`config.mk`:
```
export PLATFORM = asap7
export DESIGN_NAME = cd_csr_gen
export DESIGN_NICKNAME = d
export VERILOG_FILES = /design/src/rtl/cd_csr_pkg.sv /design/src/rtl/cd_irq_flags.sv /design/src/rtl/cd_csr_gen.sv
export SDC_FILE = /design/constraint.sdc
export NUM_CORES = 1
export LEC_CHECK = 0
export ABC_AREA = 1
export BUFFER_PORTS_ARGS = -buffer_cell BUFx2_ASAP7_75t_R
export CORE_MARGIN = 1.2
export CORE_UTILIZATION = 35
export CORNER = TC
export CTS_CLUSTER_DIAMETER = 20
export DETAILED_ROUTE_END_ITERATION = 7
export PLACE_DENSITY_LB_ADDON = 0.05
export SYNTH_ARGS = -nofsm -noshare
export SYNTH_HDL_FRONTEND = slang
export SYNTH_HIERARCHICAL = 1
export SYNTH_MINIMUM_KEEP_SIZE = 0
export SYNTH_SLANG_ARGS = --single-unit
```
`constraint.sdc`:
```
# times in ps, capacitances in fF
create_clock -name clk -period 460 [get_ports clk]
set_input_delay 23 -clock clk [delete_from_list [all_inputs] [get_ports clk]]
set_output_delay 23 -clock clk [all_outputs]
set_load 1 [all_outputs]
```
`src/rtl/cd_csr_pkg.sv`:
```
// Shared definitions for the CDBUS CSR block: register map, reset defaults
// and int_flag bit positions.
package cd_csr_pkg;

  localparam logic [4:0] REG_VERSION         = 5'h00;
  localparam logic [4:0] REG_SETTING         = 5'h02;
  localparam logic [4:0] REG_IDLE_WAIT_LEN   = 5'h04;
  localparam logic [4:0] REG_TX_PERMIT_LEN_L = 5'h05;
  localparam logic [4:0] REG_TX_PERMIT_LEN_H = 5'h06;
  localparam logic [4:0] REG_MAX_IDLE_LEN_L  = 5'h07;
  localparam logic [4:0] REG_MAX_IDLE_LEN_H  = 5'h08;
  localparam logic [4:0] REG_TX_PRE_LEN      = 5'h09;
  localparam logic [4:0] REG_FILTER          = 5'h0b;
  localparam logic [4:0] REG_DIV_LS_L        = 5'h0c;
  localparam logic [4:0] REG_DIV_LS_H        = 5'h0d;
  localparam logic [4:0] REG_DIV_HS_L        = 5'h0e;
  localparam logic [4:0] REG_DIV_HS_H        = 5'h0f;
  localparam logic [4:0] REG_INT_FLAG        = 5'h10;
  localparam logic [4:0] REG_INT_MASK        = 5'h11;
  localparam logic [4:0] REG_RX              = 5'h14;
  localparam logic [4:0] REG_TX              = 5'h15;
  localparam logic [4:0] REG_RX_CTRL         = 5'h16;
  localparam logic [4:0] REG_TX_CTRL         = 5'h17;
  localparam logic [4:0] REG_RX_ADDR         = 5'h18;
  localparam logic [4:0] REG_RX_PAGE_FLAG    = 5'h19;
  localparam logic [4:0] REG_FILTER1         = 5'h1a;

  // setting = {full_duplex, break_sync, arbitration, not_drop, user_crc, tx_invert, tx_push_pull}
  localparam logic [6:0] RST_SETTING       = 7'h10;
  localparam logic [7:0] RST_IDLE_WAIT_LEN = 8'd10;
  localparam logic [9:0] RST_TX_PERMIT_LEN = 10'd20;
  localparam logic [9:0] RST_MAX_IDLE_LEN  = 10'd200;
  localparam logic [1:0] RST_TX_PRE_LEN    = 2'd1;
  localparam logic [7:0] RST_FILTER        = 8'hff;

  localparam int IF_BUS_IDLE   = 0;
  localparam int IF_RX_PENDING = 1;
  localparam int IF_RX_BREAK   = 2;
  localparam int IF_RX_LOST    = 3;
  localparam int IF_RX_ERR     = 4;
  localparam int IF_TX_DONE    = 5;
  localparam int IF_CD         = 6;
  localparam int IF_TX_ERR     = 7;

  // filter 0 lives in the legacy slot, the rest are appended from 0x1a
  function automatic logic [4:0] filter_addr(input int idx);
    return (idx == 0) ? REG_FILTER : 5'(int'(REG_FILTER1) + idx - 1);
  endfunction

endpackage

```
`src/rtl/cd_irq_flags.sv`:
```
// Sticky interrupt flag bank with W1C clear, tx-done edge detect, mask and
// registered irq. A set landing with a clear in the same cycle wins.
module cd_irq_flags
  import cd_csr_pkg::*;
(
  input  logic       clk,
  input  logic       reset_n,
  input  logic       i_rx_error,
  input  logic       i_rx_ram_lost,
  input  logic       i_rx_break,
  input  logic       i_cd,
  input  logic       i_tx_err,
  input  logic       i_tx_pending,
  input  logic       i_rx_pending,
  input  logic       i_bus_idle,
  input  logic [7:2] i_clr,
  input  logic       i_mask_we,
  input  logic [7:0] i_mask_wdata,
  output logic [7:0] o_int_flag,
  output logic [7:0] o_int_mask,
  output logic       o_irq
);

  logic [7:2] r_sticky;
  logic [7:0] r_mask;
  logic       r_tx_pending_d;
  logic       r_irq;
  logic [7:2] w_set;

  always_comb begin
    w_set              = '0;
    w_set[IF_RX_BREAK] = i_rx_break;
    w_set[IF_RX_LOST]  = i_rx_ram_lost;
    w_set[IF_RX_ERR]   = i_rx_error;
    w_set[IF_TX_DONE]  = r_tx_pending_d & ~i_tx_pending;
    w_set[IF_CD]       = i_cd;
    w_set[IF_TX_ERR]   = i_tx_err;
  end

  assign o_int_flag = {r_sticky, i_rx_pending, i_bus_idle};
  assign o_int_mask = r_mask;
  assign o_irq      = r_irq;

  always_ff @(posedge clk or negedge reset_n) begin
    if (!reset_n) begin
      r_sticky       <= '0;
      r_mask         <= '0;
      r_tx_pending_d <= 1'b0;
      r_irq          <= 1'b0;
    end else begin
      r_sticky       <= (r_sticky & ~i_clr) | w_set;
      r_tx_pending_d <= i_tx_pending;
      r_irq          <= |(o_int_flag & r_mask);
      if (i_mask_we) r_mask <= i_mask_wdata;
    end
  end

endmodule

```
`src/rtl/cd_csr_gen.sv`:
```
// CDBUS control/status registers between the host Avalon-MM port and the
// cd_rx/cd_tx datapaths; read data returns one cycle after the read strobe.
module cd_csr_gen
  import cd_csr_pkg::*;
#(
  parameter logic [7:0]  VERSION  = 8'd12,
  parameter logic [15:0] DIV_LS   = 16'd346,
  parameter logic [15:0] DIV_HS   = 16'd346,
  parameter int          N_FILTER = 3,
  parameter int          RAM_AW   = 8
) (
  input  logic                  clk,
  input  logic                  reset_n,
  output logic                  irq,
  input  logic [4:0]            csr_address,
  input  logic                  csr_read,
  input  logic                  csr_write,
  input  logic [7:0]            csr_writedata,
  output logic [7:0]            csr_readdata,
  output logic                  csr_readdatavalid,
  output logic                  full_duplex,
  output logic                  break_sync,
  output logic                  arbitration,
  output logic                  not_drop,
  output logic                  user_crc,
  output logic                  tx_invert,
  output logic                  tx_push_pull,
  output logic [7:0]            idle_wait_len,
  output logic [9:0]            tx_permit_len,
  output logic [9:0]            max_idle_len,
  output logic [1:0]            tx_pre_len,
  output logic [8*N_FILTER-1:0] filters,
  output logic [15:0]           div_ls,
  output logic [15:0]           div_hs,
  output logic [RAM_AW-1:0]     rx_ram_rd_addr,
  input  logic [7:0]            rx_ram_rd_byte,
  input  logic [7:0]            rx_ram_rd_flags,
  output logic                  rx_ram_rd_done,
  output logic                  rx_clean_all,
  output logic                  tx_ram_switch,
  output logic                  tx_abort,
  input  logic                  rx_error,
  input  logic                  rx_ram_lost,
  input  logic                  rx_break,
  input  logic                  cd,
  input  logic                  tx_err,
  input  logic                  rx_pending,
  input  logic                  bus_idle,
  input  logic                  tx_pending,
  output logic                  tx_ram_wr_en,
  output logic [RAM_AW-1:0]     tx_ram_wr_addr,
  output logic                  has_break,
  input  logic                  ack_break
);

  logic                  r_rd_valid;
  logic [4:0]            r_rd_sel;
  logic [6:0]            r_setting;
  logic [7:0]            r_idle_wait_len;
  logic [9:0]            r_tx_permit_len;
  logic [9:0]            r_max_idle_len;
  logic [1:0]            r_tx_pre_len;
  logic [8*N_FILTER-1:0] r_filters;
  logic [15:0]           r_div_ls;
  logic [15:0]           r_div_hs;
  logic [RAM_AW-1:0]     r_rx_addr;
  logic [RAM_AW-1:0]     r_tx_addr;
  logic                  r_rx_ram_rd_done;
  logic                  r_rx_clean_all;
  logic                  r_tx_ram_switch;
  logic                  r_tx_abort;
  logic                  r_has_break;

  logic                  w_rd;
  logic                  w_set_break;
  logic [7:2]            w_clr;
  logic [7:0]            w_int_flag;
  logic [7:0]            w_int_mask;
  logic [7:0]            w_rd_data;

  // a simultaneous read and write performs only the write
  assign w_rd        = csr_read & ~csr_write;
  assign w_set_break = csr_write && csr_address == REG_TX_CTRL && csr_writedata[5];

  always_comb begin
    w_clr = '0;
    if (csr_write) begin
      if (csr_address == REG_INT_FLAG) w_clr = csr_writedata[7:2];
      if (csr_address == REG_RX_CTRL) begin
        w_clr[IF_RX_LOST]  = csr_writedata[2];
        w_clr[IF_RX_ERR]   = csr_writedata[3];
        w_clr[IF_RX_BREAK] = csr_writedata[5];
      end
      if (csr_address == REG_TX_CTRL) begin
        w_clr[IF_CD]     = csr_writedata[2];
        w_clr[IF_TX_ERR] = csr_writedata[3];
      end
    end
  end

  cd_irq_flags u_irq_flags (
    .clk           (clk),
    .reset_n       (reset_n),
    .i_rx_error    (rx_error),
    .i_rx_ram_lost (rx_ram_lost),
    .i_rx_break    (rx_break),
    .i_cd          (cd),
    .i_tx_err      (tx_err),
    .i_tx_pending  (tx_pending),
    .i_rx_pending  (rx_pending),
    .i_bus_idle    (bus_idle),
    .i_clr         (w_clr),
    .i_mask_we     (csr_write && csr_address == REG_INT_MASK),
    .i_mask_wdata  (csr_writedata),
    .o_int_flag    (w_int_flag),
    .o_int_mask    (w_int_mask),
    .o_irq         (irq)
  );

  always_ff @(posedge clk or negedge reset_n) begin
    if (!reset_n) begin
      r_rd_valid       <= 1'b0;
      r_rd_sel         <= '0;
      r_setting        <= RST_SETTING;
      r_idle_wait_len  <= RST_IDLE_WAIT_LEN;
      r_tx_permit_len  <= RST_TX_PERMIT_LEN;
      r_max_idle_len   <= RST_MAX_IDLE_LEN;
      r_tx_pre_len     <= RST_TX_PRE_LEN;
      r_filters        <= {N_FILTER{RST_FILTER}};
      r_div_ls         <= DIV_LS;
      r_div_hs         <= DIV_HS;
      r_rx_addr        <= '0;
      r_tx_addr        <= '0;
      r_rx_ram_rd_done <= 1'b0;
      r_rx_clean_all   <= 1'b0;
      r_tx_ram_switch  <= 1'b0;
      r_tx_abort       <= 1'b0;
      r_has_break      <= 1'b0;
    end else begin
      r_rd_valid       <= w_rd;
      r_rx_ram_rd_done <= 1'b0;
      r_rx_clean_all   <= 1'b0;
      r_tx_ram_switch  <= 1'b0;
      r_tx_abort       <= 1'b0;
      if (w_rd) r_rd_sel <= csr_address;
      // the RAM latches the pre-increment address on this same edge
      if (w_rd && csr_address == REG_RX) r_rx_addr <= r_rx_addr + RAM_AW'(1);
      if (csr_write) begin
        case (csr_address)
          REG_SETTING:         r_setting <= csr_writedata[6:0];
          REG_IDLE_WAIT_LEN:   r_idle_wait_len <= csr_writedata;
          REG_TX_PERMIT_LEN_L: r_tx_permit_len[7:0] <= csr_writedata;
          REG_TX_PERMIT_LEN_H: r_tx_permit_len[9:8] <= csr_writedata[1:0];
          REG_MAX_IDLE_LEN_L:  r_max_idle_len[7:0] <= csr_writedata;
          REG_MAX_IDLE_LEN_H:  r_max_idle_len[9:8] <= csr_writedata[1:0];
          REG_TX_PRE_LEN:      r_tx_pre_len <= csr_writedata[1:0];
          REG_DIV_LS_L:        r_div_ls[7:0] <= csr_writedata;
          REG_DIV_LS_H:        r_div_ls[15:8] <= csr_writedata;
          REG_DIV_HS_L:        r_div_hs[7:0] <= csr_writedata;
          REG_DIV_HS_H:        r_div_hs[15:8] <= csr_writedata;
          REG_TX:              r_tx_addr <= r_tx_addr + RAM_AW'(1);
          REG_RX_ADDR:         r_rx_addr <= RAM_AW'(csr_writedata);
          REG_RX_CTRL: begin
            if (csr_writedata[0]) r_rx_addr <= '0;
            r_rx_ram_rd_done <= csr_writedata[1];
            r_rx_clean_all   <= csr_writedata[4];
          end
          REG_TX_CTRL: begin
            if (csr_writedata[0]) r_tx_addr <= '0;
            r_tx_ram_switch <= csr_writedata[1];
            r_tx_abort      <= csr_writedata[4];
          end
          default: ;
        endcase
      end
      for (int i = 0; i < N_FILTER; i++) begin
        if (csr_write && csr_address == filter_addr(i)) r_filters[8*i +: 8] <= csr_writedata;
      end
      if (w_set_break)    r_has_break <= 1'b1;
      else if (ack_break) r_has_break <= 1'b0;
    end
  end

  always_comb begin
    w_rd_data = '0;
    case (r_rd_sel)
      REG_VERSION:         w_rd_data = VERSION;
      REG_SETTING:         w_rd_data = {1'b0, r_setting};
      REG_IDLE_WAIT_LEN:   w_rd_data = r_idle_wait_len;
      REG_TX_PERMIT_LEN_L: w_rd_data = r_tx_permit_len[7:0];
      REG_TX_PERMIT_LEN_H: w_rd_data = {6'b0, r_tx_permit_len[9:8]};
      REG_MAX_IDLE_LEN_L:  w_rd_data = r_max_idle_len[7:0];
      REG_MAX_IDLE_LEN_H:  w_rd_data = {6'b0, r_max_idle_len[9:8]};
      REG_TX_PRE_LEN:      w_rd_data = {6'b0, r_tx_pre_len};
      REG_DIV_LS_L:        w_rd_data = r_div_ls[7:0];
      REG_DIV_LS_H:        w_rd_data = r_div_ls[15:8];
      REG_DIV_HS_L:        w_rd_data = r_div_hs[7:0];
      REG_DIV_HS_H:        w_rd_data = r_div_hs[15:8];
      REG_INT_FLAG:        w_rd_data = w_int_flag;
      REG_INT_MASK:        w_rd_data = w_int_mask;
      REG_RX:              w_rd_data = rx_ram_rd_byte;
      REG_RX_ADDR:         w_rd_data = 8'(r_rx_addr);
      REG_RX_PAGE_FLAG:    w_rd_data = rx_ram_rd_flags;
      default:             w_rd_data = '0;
    endcase
    for (int i = 0; i < N_FILTER; i++) begin
      if (r_rd_sel == filter_addr(i)) w_rd_data = r_filters[8*i +: 8];
    end
  end

  assign csr_readdata      = r_rd_valid ? w_rd_data : 8'h00;
  assign csr_readdatavalid = r_rd_valid;

  assign {full_duplex, break_sync, arbitration, not_drop, user_crc, tx_invert, tx_push_pull} = r_setting;
  assign idle_wait_len  = r_idle_wait_len;
  assign tx_permit_len  = r_tx_permit_len;
  assign max_idle_len   = r_max_idle_len;
  assign tx_pre_len     = r_tx_pre_len;
  assign filters        = r_filters;
  assign div_ls         = r_div_ls;
  assign div_hs         = r_div_hs;
  assign rx_ram_rd_addr = r_rx_addr;
  assign tx_ram_wr_addr = r_tx_addr;
  assign rx_ram_rd_done = r_rx_ram_rd_done;
  assign rx_clean_all   = r_rx_clean_all;
  assign tx_ram_switch  = r_tx_ram_switch;
  assign tx_abort       = r_tx_abort;
  assign has_break      = r_has_break;
  assign tx_ram_wr_en   = csr_write && csr_address == REG_TX;

endmodule
```
Word level (Yosys, flattened, before mapping)

Cells that the tools add are included.

Bits in read-only memories: 0
Word-level logic and storage cells: 127
Bits in registers: 136
Memory bits (writable): 0
Output and inout port bits: 125
Bits of input ports: 42
Bits in latches: 0
Memories: 0

Order comparisons: 0
Multipliers: 0
Reduce and logical (&&, ||, !) cells: 24
Divide/modulo/power cells: 0
Equality and inequality tests: 41
Shift-type cells: 0
Bitwise gates (word level): 8
Muxes and demuxes: 25
Add/subtract/negate cells: 2

Operators by type and width:

| cell                | number |
|---|---|
| $pmux 8 s17         | 1 |
| $eq 5x5->1 const B  | 16 |
| $eq 5x4->1 const B  | 14 |
| $mux 8              | 8 |
| $eq 5x3->1 const B  | 8 |
| $pmux 8 s2          | 2 |
| $reduce_and 2->1    | 11 |
| $add 8x1->8 const B | 2 |
| $mux 6              | 2 |
| $eq 5x2->1 const B  | 2 |
| $mux 1              | 10 |
| $and 8x8->8         | 1 |
| $logic_and 1x1->1   | 8 |
| $reduce_or 8->1     | 1 |
| $and 6x6->6         | 1 |
| $not 6->6           | 1 |
| $or 6x6->6          | 1 |
| $logic_not 5->1     | 1 |
| $reduce_bool 2->1   | 2 |
| $mux 3              | 1 |
| $reduce_and 3->1    | 1 |
| $and 1x1->1         | 2 |
| $mux 2              | 1 |
| $ne 2x2->1 const B  | 1 |
| $not 1->1           | 2 |

Logic depth before layout (Yosys ltp)

Gate-level depths: netlist of the first run.

Depth after elaboration: 7
Mapped depth: 10
Depth with buffers taken out: 9

Cells and area by module

The synthesis of the first run kept the hierarchy.

Modules (own cells, without submodules):

| module       | area an instance (sq um) | instances | cells each |
|---|---|---|---|
| cd_csr_gen   | 114.934                  | 1         | 851 |
| cd_irq_flags | 10.541                   | 1         | 72 |

Least setup slack after synthesis of the first run

No wires, ideal clock.

Path type: flip-flop to output port
Start: register r_rd_sel[2]
End: output csr_readdata[2]
Setup slack: 172.5 ps
Data arrival time: 264.5 ps
Stages on the path, launching flop included: 8
Cell sequence: DFFASRHQNx1 > AND2x4 > INVx3 > NOR2x1 > NAND2x1 > AND3x1 > AND2x2 > AOI21x1

Word-level cells in the longest chain between the ends: 6
Elaborated cells on any way between the ends: 25
Those cells by class: 19 x eq/ne; 5 x mux; 1 x reduce/logical

RTL lines:

| item                               | line              | RTL |
|---|---|---|
| from (decl)                        | cd_csr_gen.sv:57  | `logic [4:0] r_rd_sel;` |
| from (signal assigned)             | cd_csr_gen.sv:145 | `if (w_rd) r_rd_sel <= csr_address;` |
| $eq 5x5->1 (tied with other cells) | cd_csr_gen.sv:186 | `case (r_rd_sel)` |
| $pmux 8 s17                        | cd_csr_gen.sv:186 |  |
| $mux 8 (2 in a row)                | cd_csr_gen.sv:207 | `if (r_rd_sel == filter_addr(i)) w_rd_data = r_filters[8*i +: 8];` |
| $mux 8 (*)                         | cd_csr_gen.sv:207 |  |
| $mux 8 (*)                         | cd_csr_gen.sv:211 | `assign csr_readdata = r_rd_valid ? w_rd_data : 8'h00;` |
| to (decl)                          | cd_csr_gen.sv:19  | `output logic [7:0] csr_readdata,` |

Mark *: on every way between the ends. The rest lies on a longest branch, timed or not.

Final worst setup path of the first run

Start: register r_rd_sel[4]
End: output csr_readdata[2]

Same word-level chain as after synthesis.

==> results of run 1 <==
[kinds of logic (layout without fill, tap and decap cells)]
logic type | count (synthesis) | count (layout)
AO/OA/AOI/OAI | 194 | 194
AND/OR/NAND/NOR | 376 | 376
XOR/XNOR | 6 | 6
flip-flops | 136 | 136
buffers and inverters | 209 | 426
other | 2 | 136
[through the flow]
stage | hold WS, ps | std cells
global placement | 31.8 | 1324
finish | 5.19 | 1412
floorplan | -3.67 | 1057
global route | 0.401 | 1412
detailed placement | 32.2 | 1324
CTS | 0.434 | 1403
[cell type report]
type / count / share of cell area (%)
multi-input cells: 576 / 39.8
clock buffers: 24 / 2.88
well taps: 138 / 2.65
inverters: 166 / 5.13
flip-flops and latches: 136 / 33.9
tie cells: 136 / 3.92
repair buffers: 230 / 11.3
clock inverters: 6 / 0.307
[flip-flops by register name, indices dropped and copies added, names as in the netlist, 2 cells and up]
| signal | flops |
|---|---|
| div_hs | 16 |
| div_ls | 16 |
| filters | 24 |
| idle_wait_len | 8 |
| max_idle_len | 10 |
| r_rd_sel | 5 |
| r_setting | 7 |
| rx_ram_rd_addr | 8 |
| tx_permit_len | 10 |
| tx_pre_len | 2 |
| tx_ram_wr_addr | 8 |
| u_irq_flags/o_int_mask | 8 |
| u_irq_flags/r_sticky | 6 |
[final timing paths]
check / startpoint / end / cells past startpoint
worst max-delay path: r_rd_sel[4] / csr_readdata[2] / 8
worst min-delay path: csr_writedata[7] / u_irq_flags/o_int_mask[7] / 3
worst max register to register: rx_ram_rd_addr[0] / rx_ram_rd_addr[5] / 7
worst min register to register: u_irq_flags/r_tx_pending_d / u_irq_flags/r_sticky[5] / 1
max in group asynchronous: reset_n / filters[18] / 5
min in group asynchronous: reset_n / idle_wait_len[0] / 5
[power groups by stage]
stage	Sequential (mW)	Clock [mW]	Combinational, mW
floorplan	0.481	0	0.298
global placement	0.497	0	0.428
detailed placement	0.497	0	0.428
CTS	0.490	0.346	0.436
global route	0.492	0.357	0.466
finish	0.486	0.342	0.439
[worst max-delay path, stage by stage, from the launching register on]
cell	delay, ps
DFFASRHQNx1	82
BUFx3	47
NAND3x2	45
NOR2x2	43
NAND2x1	20
AND3x1	25
AND2x2	22
AOI21x1	14
BUFx2	30
[synth_stat cells, types with 2 or more instances]
cell and count:
NOR2x1 168, INVx1 150, DFFASRHQNx1 136, AO21x1 109, NAND2x1 68, NOR3x1 38
AND3x1 36, AOI22x1 25, AOI21x1 22, BUFx2 15, NOR2x2 15, OAI21x1 15
NAND3x1 13, AND2x2 10, BUFx6f 10, AO21x2 9, BUFx3 8, BUFx12f 7
INVx3 7, AO32x1 6, NAND3x2 6, XOR2x2 6, INVx2 5, NAND2x2 5
AND2x4 4, AND4x1 4, OAI22x1 4, OR3x1 4, AND3x2 2, AO22x1 2
BUFx4f 2, INVx4 2, OA21x2 2, OR4x1 2, TIEHIx1 2
[what timing repair did]
action / in CTS / in global routing
endpoints found under the hold margin: 162 / 7
endpoints found under the setup margin: 0 / 6
hold buffers: 49 / 1
setup buffers: 0 / 8
[metal layers]
metal,track usage [%],routed length (um),vias to the layer above
M1,-,-,3456
M7,0,0,-
M2,24.2,1580,5692
M6,0,0,0
M4,3.26,314,100
M3,20.5,1870,519
M5,2.04,86,0
==> summary.md, run 1 <==
| Metric | Value |
|---|---|
| P per Cell Area | `around 8300 mW/mm2` |
| CP Launch Type | `register` |
| Net Switching | `0.462 mW` |
| Footprint of the multi-input gates | `between 60 and 70 um2` |
| Period utilization | `between 90% and 100%` |
| Post-route setup slack | `14.7 ps` |
| Slew margin rel. | `a little over two fifths` |
| Clock Latency Late Sink | `around 86 ps` |
| Routed vias/inst | `around 6.9` |
| Layout area overhead | `21.1%` |
| Yosys top cell by area | `DFFASRHQNx1` |
| Final core occ | `between 40% and 50%` |
| Seq cells post-synth | `around 140` |
| Syn Area/Cell | `roughly 0.14 um2` |
| Clock Tree Root | `BUFx4` |
| CP arrival | `422 ps` |
| Max Cap Viol | `0` |
| Commonest non-fill, non-tap cells in the layout | `BUFx2 (218), NOR2x1 (168), INVx1 (150), DFFASRHQNx1 (136), TIEHIx1 (136)` |
| DP Area | `~140 um2` |
| Clock Path Buffers | `2` |
| Maximum VDD drop | `~2.3 mV` |
| Kind of critical path | `register to primary output` |
| Cells after synthesis | `just over 900` |
| IO Count | `167` |
| Worst Hold Class | `primary input to register` |
| Chip width | `approximately 21 um` |
| Top cells by area, synth | `DFFASRHQNx1 (41%), NOR2x1 (12%), AO21x1 (7.6%)` |
| TritonRoute pass-1 iters | `4` |
| Final Cell Area | `about 150 um2` |
| CTS tree | `built` |
| Die area | `approximately 460 um2` |
| XOR/XNOR Fraction of Synth Area | `less than 1%` |
| Vias in the first global route | `~8800` |
| Flop pwr share | `between 30% and 40%` |
| Synthesized area | `between 100 and 150 um2` |
| Die Ht | `about 21 um` |
| Detailed Route WL | `a little under 4000 um` |
| Fin. max-slew vios | `0` |
| CP Capture Type | `primary output` |
| Sequential area share after synthesis | `around two fifths` |
| Post-DRT Antenna Nets | `0` |
| Cts bufs inserted | `17` |
| Min cycle time layout | `~450 ps` |
| RePlAce Congestion | `between 0.5 and 0.6` |
| Setup tns final | `0 ps` |
| Fmax | `between 2000 and 2500 MHz` |
| Routed length per instance | `roughly 2.7 um` |
| DRC | `0` |
| Share of cells above drive strength 1 | `between 20% and 30%` |
| Slew of the pin with the lowest slew margin | `about 180 ps` |
| H-tree Lvls | `4` |
| Commonest non-fill, non-tap cell in the layout | `BUFx2` |
| Fin nets | `1305` |
| Data required, critical path | `437 ps` |
| Clock Power Share | `about 27%` |
| # fillers | `between 2000 and 2500` |
| Ys async rst share | `100%` |
| Adder-Cell Fraction of Synth Area | `0%` |
| RSZ-0062 raised after global routing | `true` |
| Largest net degree at the start of global routing | `57` |
| GRT overflow | `0` |
| Simple-gate share of the synthesized area | `a little under a third` |
| Synth warnings | `33` |
| Setup WS pre-CTS | `just over 100 ps` |
| Area of the core | `351 um2` |
| Final Hold Vio Count | `0` |
| Reg-to-reg setup timing slack | `between 150 and 200 ps` |
| Comb power frac | `between 30% and 40%` |
| Starting Density | `35.7%` |
| Status | `completed` |
| Yosys cell types | `39` |
| Internal | `0.805 mW` |
| Compound-gate portion of the synthesized area | `~16%` |
| Total Power | `about 1.3 mW` |
| Total GRT Usage | `10.2%` |
| HPWL after DPL | `2940 um` |
| First-pass GRT wire length | `~5600 um` |
| CTS sink cnt | `about 140` |
| Cts repair resizes | `0` |
| Switching Share | `between 30% and 40%` |
| Final setup fails | `0` |
| Crit path max fanout | `8` |
| Clock Skews | `between 5 and 6 ps` |
| Leak | `103 nW` |
| Row Count | `between 60 and 70` |
| Routed vias | `9767` |
| Top FF cell, synth | `DFFASRHQNx1` |
| FF/Latch Area | `51.6 um2` |
| Clock transition at the registers of the reported paths | `roughly 16 ps` |
| I/O Buffers | `about 170` |
| Iter 0 DRT Violations | `approximately 170` |
| Largest family of logic cells by synthesized area | `simple AND/OR/NAND/NOR gates` |
| # diodes | `0` |
| Top-area cell type share of the netlist area | `41.1%` |
Power figures use the tool's default switching activity.
==> inputs of run 2 (changes only) <==
--- a/config.mk
+++ b/config.mk
@@ -13,6 +13,7 @@
 export CTS_CLUSTER_DIAMETER = 20
 export DETAILED_ROUTE_END_ITERATION = 7
 export PLACE_DENSITY_LB_ADDON = 0.05
+export SETUP_SLACK_MARGIN = 40.0
 export SYNTH_ARGS = -nofsm -noshare
 export SYNTH_HDL_FRONTEND = slang
 export SYNTH_HIERARCHICAL = 1
==> run 2 against run 1 <==
  * Critical path depth is 2 higher
  * Clock-buffer cell count stayed put
  * Critical path type unchanged
  * Highest routed layer unchanged
  * Global-route usage hardly changed
  * Largest cell class unchanged
==> summary.md, run 2 (synthesis results as in run 1) <==
| Metric | Value |
|---|---|
| Final Cell Area | `155 um2 (was 152 um2)` |
| Commonest non-fill, non-tap cell in the layout | `BUFx2 (unchanged)` |
| CTS sink cnt | `136 (unchanged)` |
| Crit path max-delay cell type | `DFFASRHQNx1 (unchanged)` |
| Switching Share | `36.4% (was 36.5%)` |
| Slew margin rel. | `44.3% (was 43.9%)` |
| Fin nets | `1328 (was 1305)` |
| Kind of critical path | `register to primary output (unchanged)` |
| Vias in the first global route | `8836 (was 8758)` |
| Crit path max fanout | `8 (unchanged)` |
| Fin. max-slew vios | `0 (unchanged)` |
| Hold path cells | `3 (unchanged)` |
| Clock Skews | `5.16 ps (was 5.18 ps)` |
| I/O Buffers | `166 (unchanged)` |
| Reg2reg start | `rx_ram_rd_addr[0] (unchanged)` |
| Slew of the pin with the lowest slew margin | `178 ps (was 179 ps)` |
| Clock Path Buffers | `2 (unchanged)` |
| Final core occ | `44.1% (was 43.3%)` |
| Setup tns final | `0 ps (unchanged)` |
| Worst Hold Endpoint | `u_irq_flags/o_int_mask[7] (unchanged)` |
| Commonest non-fill, non-tap cells in the layout | `BUFx2 (218), NOR2x1 (163), INVx1 (149), DFFASRHQNx1 (136), TIEHIx1 (136) (was BUFx2 (218), NOR2x1 (168), INVx1 (150), DFFASRHQNx1 (136), TIEHIx1 (136))` |
| Largest net degree at the start of global routing | `57 (unchanged)` |
| HP Start | `csr_writedata[7] (unchanged)` |
| H-tree Lvls | `4 (unchanged)` |
| HPWL after DPL | `2940 um (unchanged)` |
| CP Launch Type | `register (unchanged)` |
| Setup WS pre-CTS | `102 ps (unchanged)` |
| Total Power | `1.28 mW (was 1.27 mW)` |
| Share of cells above drive strength 1 | `28.1% (was 26.3%)` |
| Starting Density | `35.7% (unchanged)` |
| Family with the most delay on the worst path | `buffers and inverters (was simple AND/OR/NAND/NOR gates)` |
| Worst path depth | `10 (was 8)` |
| Net Switching | `0.465 mW (was 0.462 mW)` |
| Internal | `0.814 mW (was 0.805 mW)` |
| Iter 0 DRT Violations | `185 (was 172)` |
| Dpl cells | `1324 (unchanged)` |
| GRT overflow | `0 (unchanged)` |
| Comb power frac | `35.4% (was 34.6%)` |
| Maximum VDD drop | `2.41 mV (was 2.31 mV)` |
| P per Cell Area | `8260 mW/mm2 (was 8340 mW/mm2)` |
| Total GRT Usage | `10.3% (was 10.2%)` |
| Max FFs per register | `24 (unchanged)` |
| Post-Layout Cell Count | `1435 (was 1412)` |
| Max Cap Viol | `0 (unchanged)` |
| RSZ-0062 raised after global routing | `true (unchanged)` |
| CTS tree | `built (unchanged)` |
| Clock Latency Late Sink | `86 ps (about the same)` |
| Leak | `108 nW (was 103 nW)` |
| Routed vias | `9809 (was 9767)` |
| Reg-to-reg setup timing slack | `195 ps (about the same)` |
| # diodes | `0 (unchanged)` |
| IO Count | `167 (unchanged)` |
| Data required, critical path | `437 ps (about the same)` |
| Worst Hold Class | `primary input to register (unchanged)` |
| Clock transition at the registers of the reported paths | `16 ps (about the same)` |
| Area of the core | `351 um2 (unchanged)` |
| Worst Reg-to-Reg Cells | `7 (unchanged)` |
| Cts bufs inserted | `17 (unchanged)` |
| Layout area overhead | `23.4% (was 21.1%)` |
| Row Count | `69 (unchanged)` |
| Die area | `455 um2 (unchanged)` |
| Footprint of the multi-input gates | `60.9 um2 (was 60.5 um2)` |
| Post-DRT Antenna Nets | `0 (unchanged)` |
| Worst stage delay on the critical path | `79 ps (was 82 ps)` |
| Fmax | `2470 MHz (was 2250 MHz)` |
| Chip width | `21.3 um (unchanged)` |
| Worst Hold Slack | `4.26 ps (was 5.19 ps)` |
| CP Cell Sequence | `BUFx6f -> NOR2x2 -> INVx5 -> NOR2x2 -> BUFx6f -> AOI21x1 -> NAND2x1 -> NOR2x1 -> AOI21x1 -> BUFx2 (was BUFx3 -> NAND3x2 -> NOR2x2 -> NAND2x1 -> AND3x1 -> AND2x2 -> AOI21x1 -> BUFx2)` |
| Buf+Inv Stages, Crit Path | `4 (was 2)` |
| DP Area | `143 um2 (unchanged)` |
| CP Capture Type | `primary output (unchanged)` |
| Clock Power Share | `26.7% (was 27.0%)` |
| Post-route setup slack | `55.2 ps (was 14.7 ps)` |
| TritonRoute pass-1 iters | `3 (was 4)` |
| Clock Tree Root | `BUFx4 (unchanged)` |
| RePlAce Congestion | `0.574 (unchanged)` |
| Final setup fails | `0 (unchanged)` |
| Routed length per instance | `2.69 um (was 2.73 um)` |
| Period utilization | `88.0% (was 96.8%)` |
| CP arrival | `382 ps (was 422 ps)` |
| FF-to-FF End | `rx_ram_rd_addr[5] (unchanged)` |
| FF/Latch Area | `51.6 um2 (unchanged)` |
| First-pass GRT wire length | `5580 um (was 5560 um)` |
| Detailed Route WL | `3860 um (about the same)` |
| Final Hold Vio Count | `0 (unchanged)` |
| DRC | `0 (unchanged)` |
| # fillers | `2014 (was 2009)` |
| Routed vias/inst | `6.84 (was 6.92)` |
| Die Ht | `21.3 um (unchanged)` |
| Flop pwr share | `38.0% (was 38.4%)` |
| Status | `completed (unchanged)` |
| Min cycle time layout | `405 ps (was 445 ps)` |
==> run 2: changes by cell type in the layout (fill, tap and decap cells not counted), sizes merged <==
cell | previous run | this run
BUF | 254 | 277
==> run 2: what timing repair did <==
| action | in CTS | in global routing |
|---|---|---|
| pin swaps | 6 | 3 |
| setup endpoints to repair | 8 | 8 |
| hold buffers | 49 | 1 |
| cloned | 0 | 0 |
| setup buffers | 18 | 13 |
| resized for setup | 4 | 8 |
| hold endpoints to repair | 162 | 7 |
==> run 2: how the worst max path moves through the flow <==
stage                      startpoint         endpoint  slack [ps]
final                     r_rd_sel[3]  csr_readdata[5]          55
after global routing      r_rd_sel[3]  csr_readdata[2]          38
after CTS                 r_rd_sel[3]  csr_readdata[2]          41
after detailed placement  r_rd_sel[3]  csr_readdata[2]         102
after global placement    r_rd_sel[3]  csr_readdata[2]         104
after floorplan           r_rd_sel[2]  csr_readdata[2]         172
==> run 2: cell type report <==
| type | count | area share (%) |
|---|---|---|
| tap | 138 | 2.60 |
| clock inverter | 6 | 0.301 |
| inverter | 166 | 5.08 |
| sequential | 136 | 33.3 |
| tie | 136 | 3.84 |
| multi-input combinational | 576 | 39.3 |
| timing repair buffer | 253 | 12.7 |
| clock buffer | 24 | 2.82 |
==> run 2: routing by layer <==
metal,wire (um),vias to the layer above,track usage (%)
M7,0,-,0
M6,0,0,0
M5,84,0,2.04
M4,304,98,3.26
M3,1890,496,20.6
M2,1590,5714,24.2
M1,-,3501,-
==> run 2: worst register-to-register path, stage by stage, from the launching register on <==
cell	delay, ps
DFFASRHQNx1	68
INVx1	35
AND3x1	38
NAND3x1	21
NOR2x1	25
AND2x2	31
NOR2x1	12
OAI21x1	15
==> run 2: power by group through the flow <==
stage	registers (mW)	clock network [mW]	logic [mW]
floorplan	0.481	0	0.298
global placement	0.497	0	0.428
detailed placement	0.497	0	0.428
CTS	0.486	0.346	0.449
global route	0.491	0.357	0.480
finish	0.485	0.341	0.452
==> inputs of run 3 (changes only) <==
--- a/config.mk
+++ b/config.mk
@@ -6,12 +6,13 @@
 export NUM_CORES = 1
 export LEC_CHECK = 0
 export ABC_AREA = 1
-export BUFFER_PORTS_ARGS = -buffer_cell BUFx2_ASAP7_75t_R
 export CORE_MARGIN = 1.2
 export CORE_UTILIZATION = 35
 export CORNER = TC
+export CTS_BUF_LIST = BUFx16f_ASAP7_75t_R
 export CTS_CLUSTER_DIAMETER = 20
 export DETAILED_ROUTE_END_ITERATION = 7
+export DONT_BUFFER_PORTS = 1
 export PLACE_DENSITY_LB_ADDON = 0.05
 export SETUP_SLACK_MARGIN = 40.0
 export SYNTH_ARGS = -nofsm -noshare
==> run 3 against run 2 <==
  * Wire length is 1.6% higher
  * Clock skew grew 1.1 ps
  * Sequential share of layout area increased by 3.1 points
  * Die area stayed put
  * Final cell count decreased by 14%
  * Hold slack got worse by 0.21 ps
  * Total power increased by 1.2%
  * Non-clock buffer count fell by 197
  * Largest power group unchanged
==> summary.md, run 3 (synthesis results as in run 1) <==
| Metric | Value |
|---|---|
| Status | `completed (unchanged)` |
| GRT overflow | `0 (unchanged)` |
| Layout area overhead | `13.0% (was 23.4%)` |
| Leak | `94.0 nW (was 108 nW)` |
| Die Ht | `21.3 um (unchanged)` |
| Family with the most delay on the worst path | `simple AND/OR/NAND/NOR gates (was buffers and inverters)` |
| Total Power | `1.29 mW (was 1.28 mW)` |
| Fmax | `2510 MHz (was 2470 MHz)` |
| Reg2reg start | `rx_ram_rd_addr[0] (unchanged)` |
| RePlAce Congestion | `0.560 (was 0.574)` |
| Hold path cells | `2 (was 3)` |
| Fin nets | `1131 (was 1328)` |
| TritonRoute pass-1 iters | `3 (unchanged)` |
| Kind of critical path | `register to primary output (unchanged)` |
| Final setup fails | `0 (unchanged)` |
| CP arrival | `375 ps (was 382 ps)` |
| HP Start | `csr_address[1] (was csr_writedata[7])` |
| Worst stage delay on the critical path | `98 ps (was 79 ps)` |
| Reg-to-reg setup timing slack | `198 ps (was 195 ps)` |
| Area of the core | `351 um2 (unchanged)` |
| Fin. max-slew vios | `0 (unchanged)` |
| FF/Latch Area | `51.6 um2 (unchanged)` |
| Slew of the pin with the lowest slew margin | `188 ps (was 178 ps)` |
| Max FFs per register | `24 (unchanged)` |
| Commonest non-fill, non-tap cell in the layout | `NOR2x1 (was BUFx2)` |
| Footprint of the multi-input gates | `60.5 um2 (was 60.9 um2)` |
| CP Cell Sequence | `NOR2x2 -> INVx4 -> NOR2x2 -> AOI22x1 -> NAND2x1 -> NOR2x1 -> AOI21x1 (was BUFx6f -> NOR2x2 -> INVx5 -> NOR2x2 -> BUFx6f -> AOI21x1 -> NAND2x1 -> NOR2x1 -> AOI21x1 -> BUFx2)` |
| Commonest non-fill, non-tap cells in the layout | `NOR2x1 (168), INVx1 (152), DFFASRHQNx1 (136), TIEHIx1 (136), AO21x1 (109) (was BUFx2 (218), NOR2x1 (163), INVx1 (149), DFFASRHQNx1 (136), TIEHIx1 (136))` |
| # fillers | `1860 (was 2014)` |
| P per Cell Area | `9130 mW/mm2 (was 8260 mW/mm2)` |
| Chip width | `21.3 um (unchanged)` |
| Starting Density | `35.7% (unchanged)` |
| Slew margin rel. | `41.2% (was 44.3%)` |
| # diodes | `0 (unchanged)` |
| Share of cells above drive strength 1 | `14.6% (was 28.1%)` |
| Row Count | `69 (unchanged)` |
| Crit path max fanout | `16 (was 8)` |
| Data required, critical path | `437 ps (about the same)` |
| Final Hold Vio Count | `0 (unchanged)` |
| Clock Latency Late Sink | `64 ps (was 86 ps)` |
| I/O Buffers | `0 (was 166)` |
| Worst Hold Endpoint | `tx_abort (was u_irq_flags/o_int_mask[7])` |
| CP Capture Type | `primary output (unchanged)` |
| CP Launch Type | `register (unchanged)` |
| H-tree Lvls | `4 (unchanged)` |
| Total GRT Usage | `10.5% (was 10.3%)` |
| Die area | `455 um2 (unchanged)` |
| Cts bufs inserted | `17 (unchanged)` |
| IO Count | `167 (unchanged)` |
| Worst Reg-to-Reg Cells | `7 (unchanged)` |
| Largest net degree at the start of global routing | `137 (was 57)` |
| Worst Hold Class | `primary input to register (unchanged)` |
| Clock Path Buffers | `2 (unchanged)` |
| Clock Tree Root | `BUFx16f (was BUFx4)` |
| Detailed Route WL | `3920 um (was 3860 um)` |
| Maximum VDD drop | `3.84 mV (was 2.41 mV)` |
| RSZ-0062 raised after global routing | `false (was true)` |
| Routed length per instance | `3.16 um (was 2.69 um)` |
| First-pass GRT wire length | `5530 um (was 5580 um)` |
| CTS sink cnt | `136 (unchanged)` |
| DRC | `0 (unchanged)` |
| CTS tree | `built (unchanged)` |
| HPWL after DPL | `2920 um (was 2940 um)` |
| Clock Skews | `6.28 ps (was 5.16 ps)` |
| Clock transition at the registers of the reported paths | `13 ps (was 16 ps)` |
| Setup tns final | `0 ps (unchanged)` |
| FF-to-FF End | `rx_ram_rd_addr[5] (unchanged)` |
| Min cycle time layout | `398 ps (was 405 ps)` |
| Vias in the first global route | `8020 (was 8836)` |
| Most used cell, CP | `NOR2x2` |
| Period utilization | `86.6% (was 88.0%)` |
| Post-DRT Antenna Nets | `0 (unchanged)` |
| Routed vias/inst | `7.12 (was 6.84)` |
| Crit path max-delay cell type | `DFFASRHQNx1 (unchanged)` |
| Buf+Inv Stages, Crit Path | `1 (was 4)` |
| Iter 0 DRT Violations | `198 (was 185)` |
| Routed vias | `8834 (was 9809)` |
| Max Cap Viol | `0 (unchanged)` |
-- run 3: changes by cell type in the layout (fill, tap and decap cells not counted), moves of 17 or more --
| cell | previous run | this run |
|---|---|---|
| BUFx10 | 19 | 0 |
| BUFx3 | 25 | 2 |
| BUFx2 | 218 | 46 |
| BUFx16f | 0 | 17 |
-- run 3: cell type report --
cell class / instances / area share [%]
Clock buffer: 17 / 3.85
Clock inverter: 15 / 1.05
Inverter: 166 / 5.50
Multi-Input combinational cell: 576 / 42.7
Sequential cell: 136 / 36.4
Tap cell: 138 / 2.84
Tie cell: 136 / 4.20
Timing Repair Buffer: 56 / 3.54
-- run 3: report_power, final --
group	total (mW)	leakage [nW]	switching (mW)	internal [mW]
registers	0.488	24.7	0.0770	0.411
clock network	0.447	10.2	0.180	0.267
logic	0.360	59.2	0.221	0.138
-- run 3: worst max-delay path by stage --
stage	depth (start not counted)	from	endpoint	slack [ps]
6_report	7	r_rd_sel[2]	csr_readdata[0]	62
5_1_grt	7	r_rd_sel[2]	csr_readdata[0]	48
4_1_cts	7	r_rd_sel[4]	csr_readdata[0]	43
3_5_place_dp	7	r_rd_sel[0]	csr_readdata[0]	100
3_3_place_gp	7	r_rd_sel[1]	csr_readdata[2]	102
2_1_floorplan	7	r_rd_sel[2]	csr_readdata[2]	172
-- run 3: metrics by stage --
stage	hold slack, ps	setup slack (ps)	instance area, um2	cells	util [%]
6_report	4.05	61.7	142	1240	40.4
5_1_grt	2.93	48.4	142	1240	40.4
4_1_cts	0.875	43.0	141	1236	40.2
3_5_place_dp	10.7	100	130	1153	37.0
3_3_place_gp	11.3	102	130	1153	37.0
2_1_floorplan	-3.67	172	131	1057	-
-- run 3: repair_timing --
item	CTS	global route
setup endpoints to repair	8	7
setup buffers	5	2
hold buffers	46	1
endpoints found under the hold margin	270	16
-- run 3: routing by layer --
layer / vias up / routed length [um] / track usage [%]
M6: 0 / 0 / 0
M2: 5132 / 1500 / 22.2
M3: 460 / 1900 / 21.0
M4: 131 / 386 / 5.60
M7: - / 0 / 0
M1: 3111 / - / -
M5: 0 / 133 / 2.45
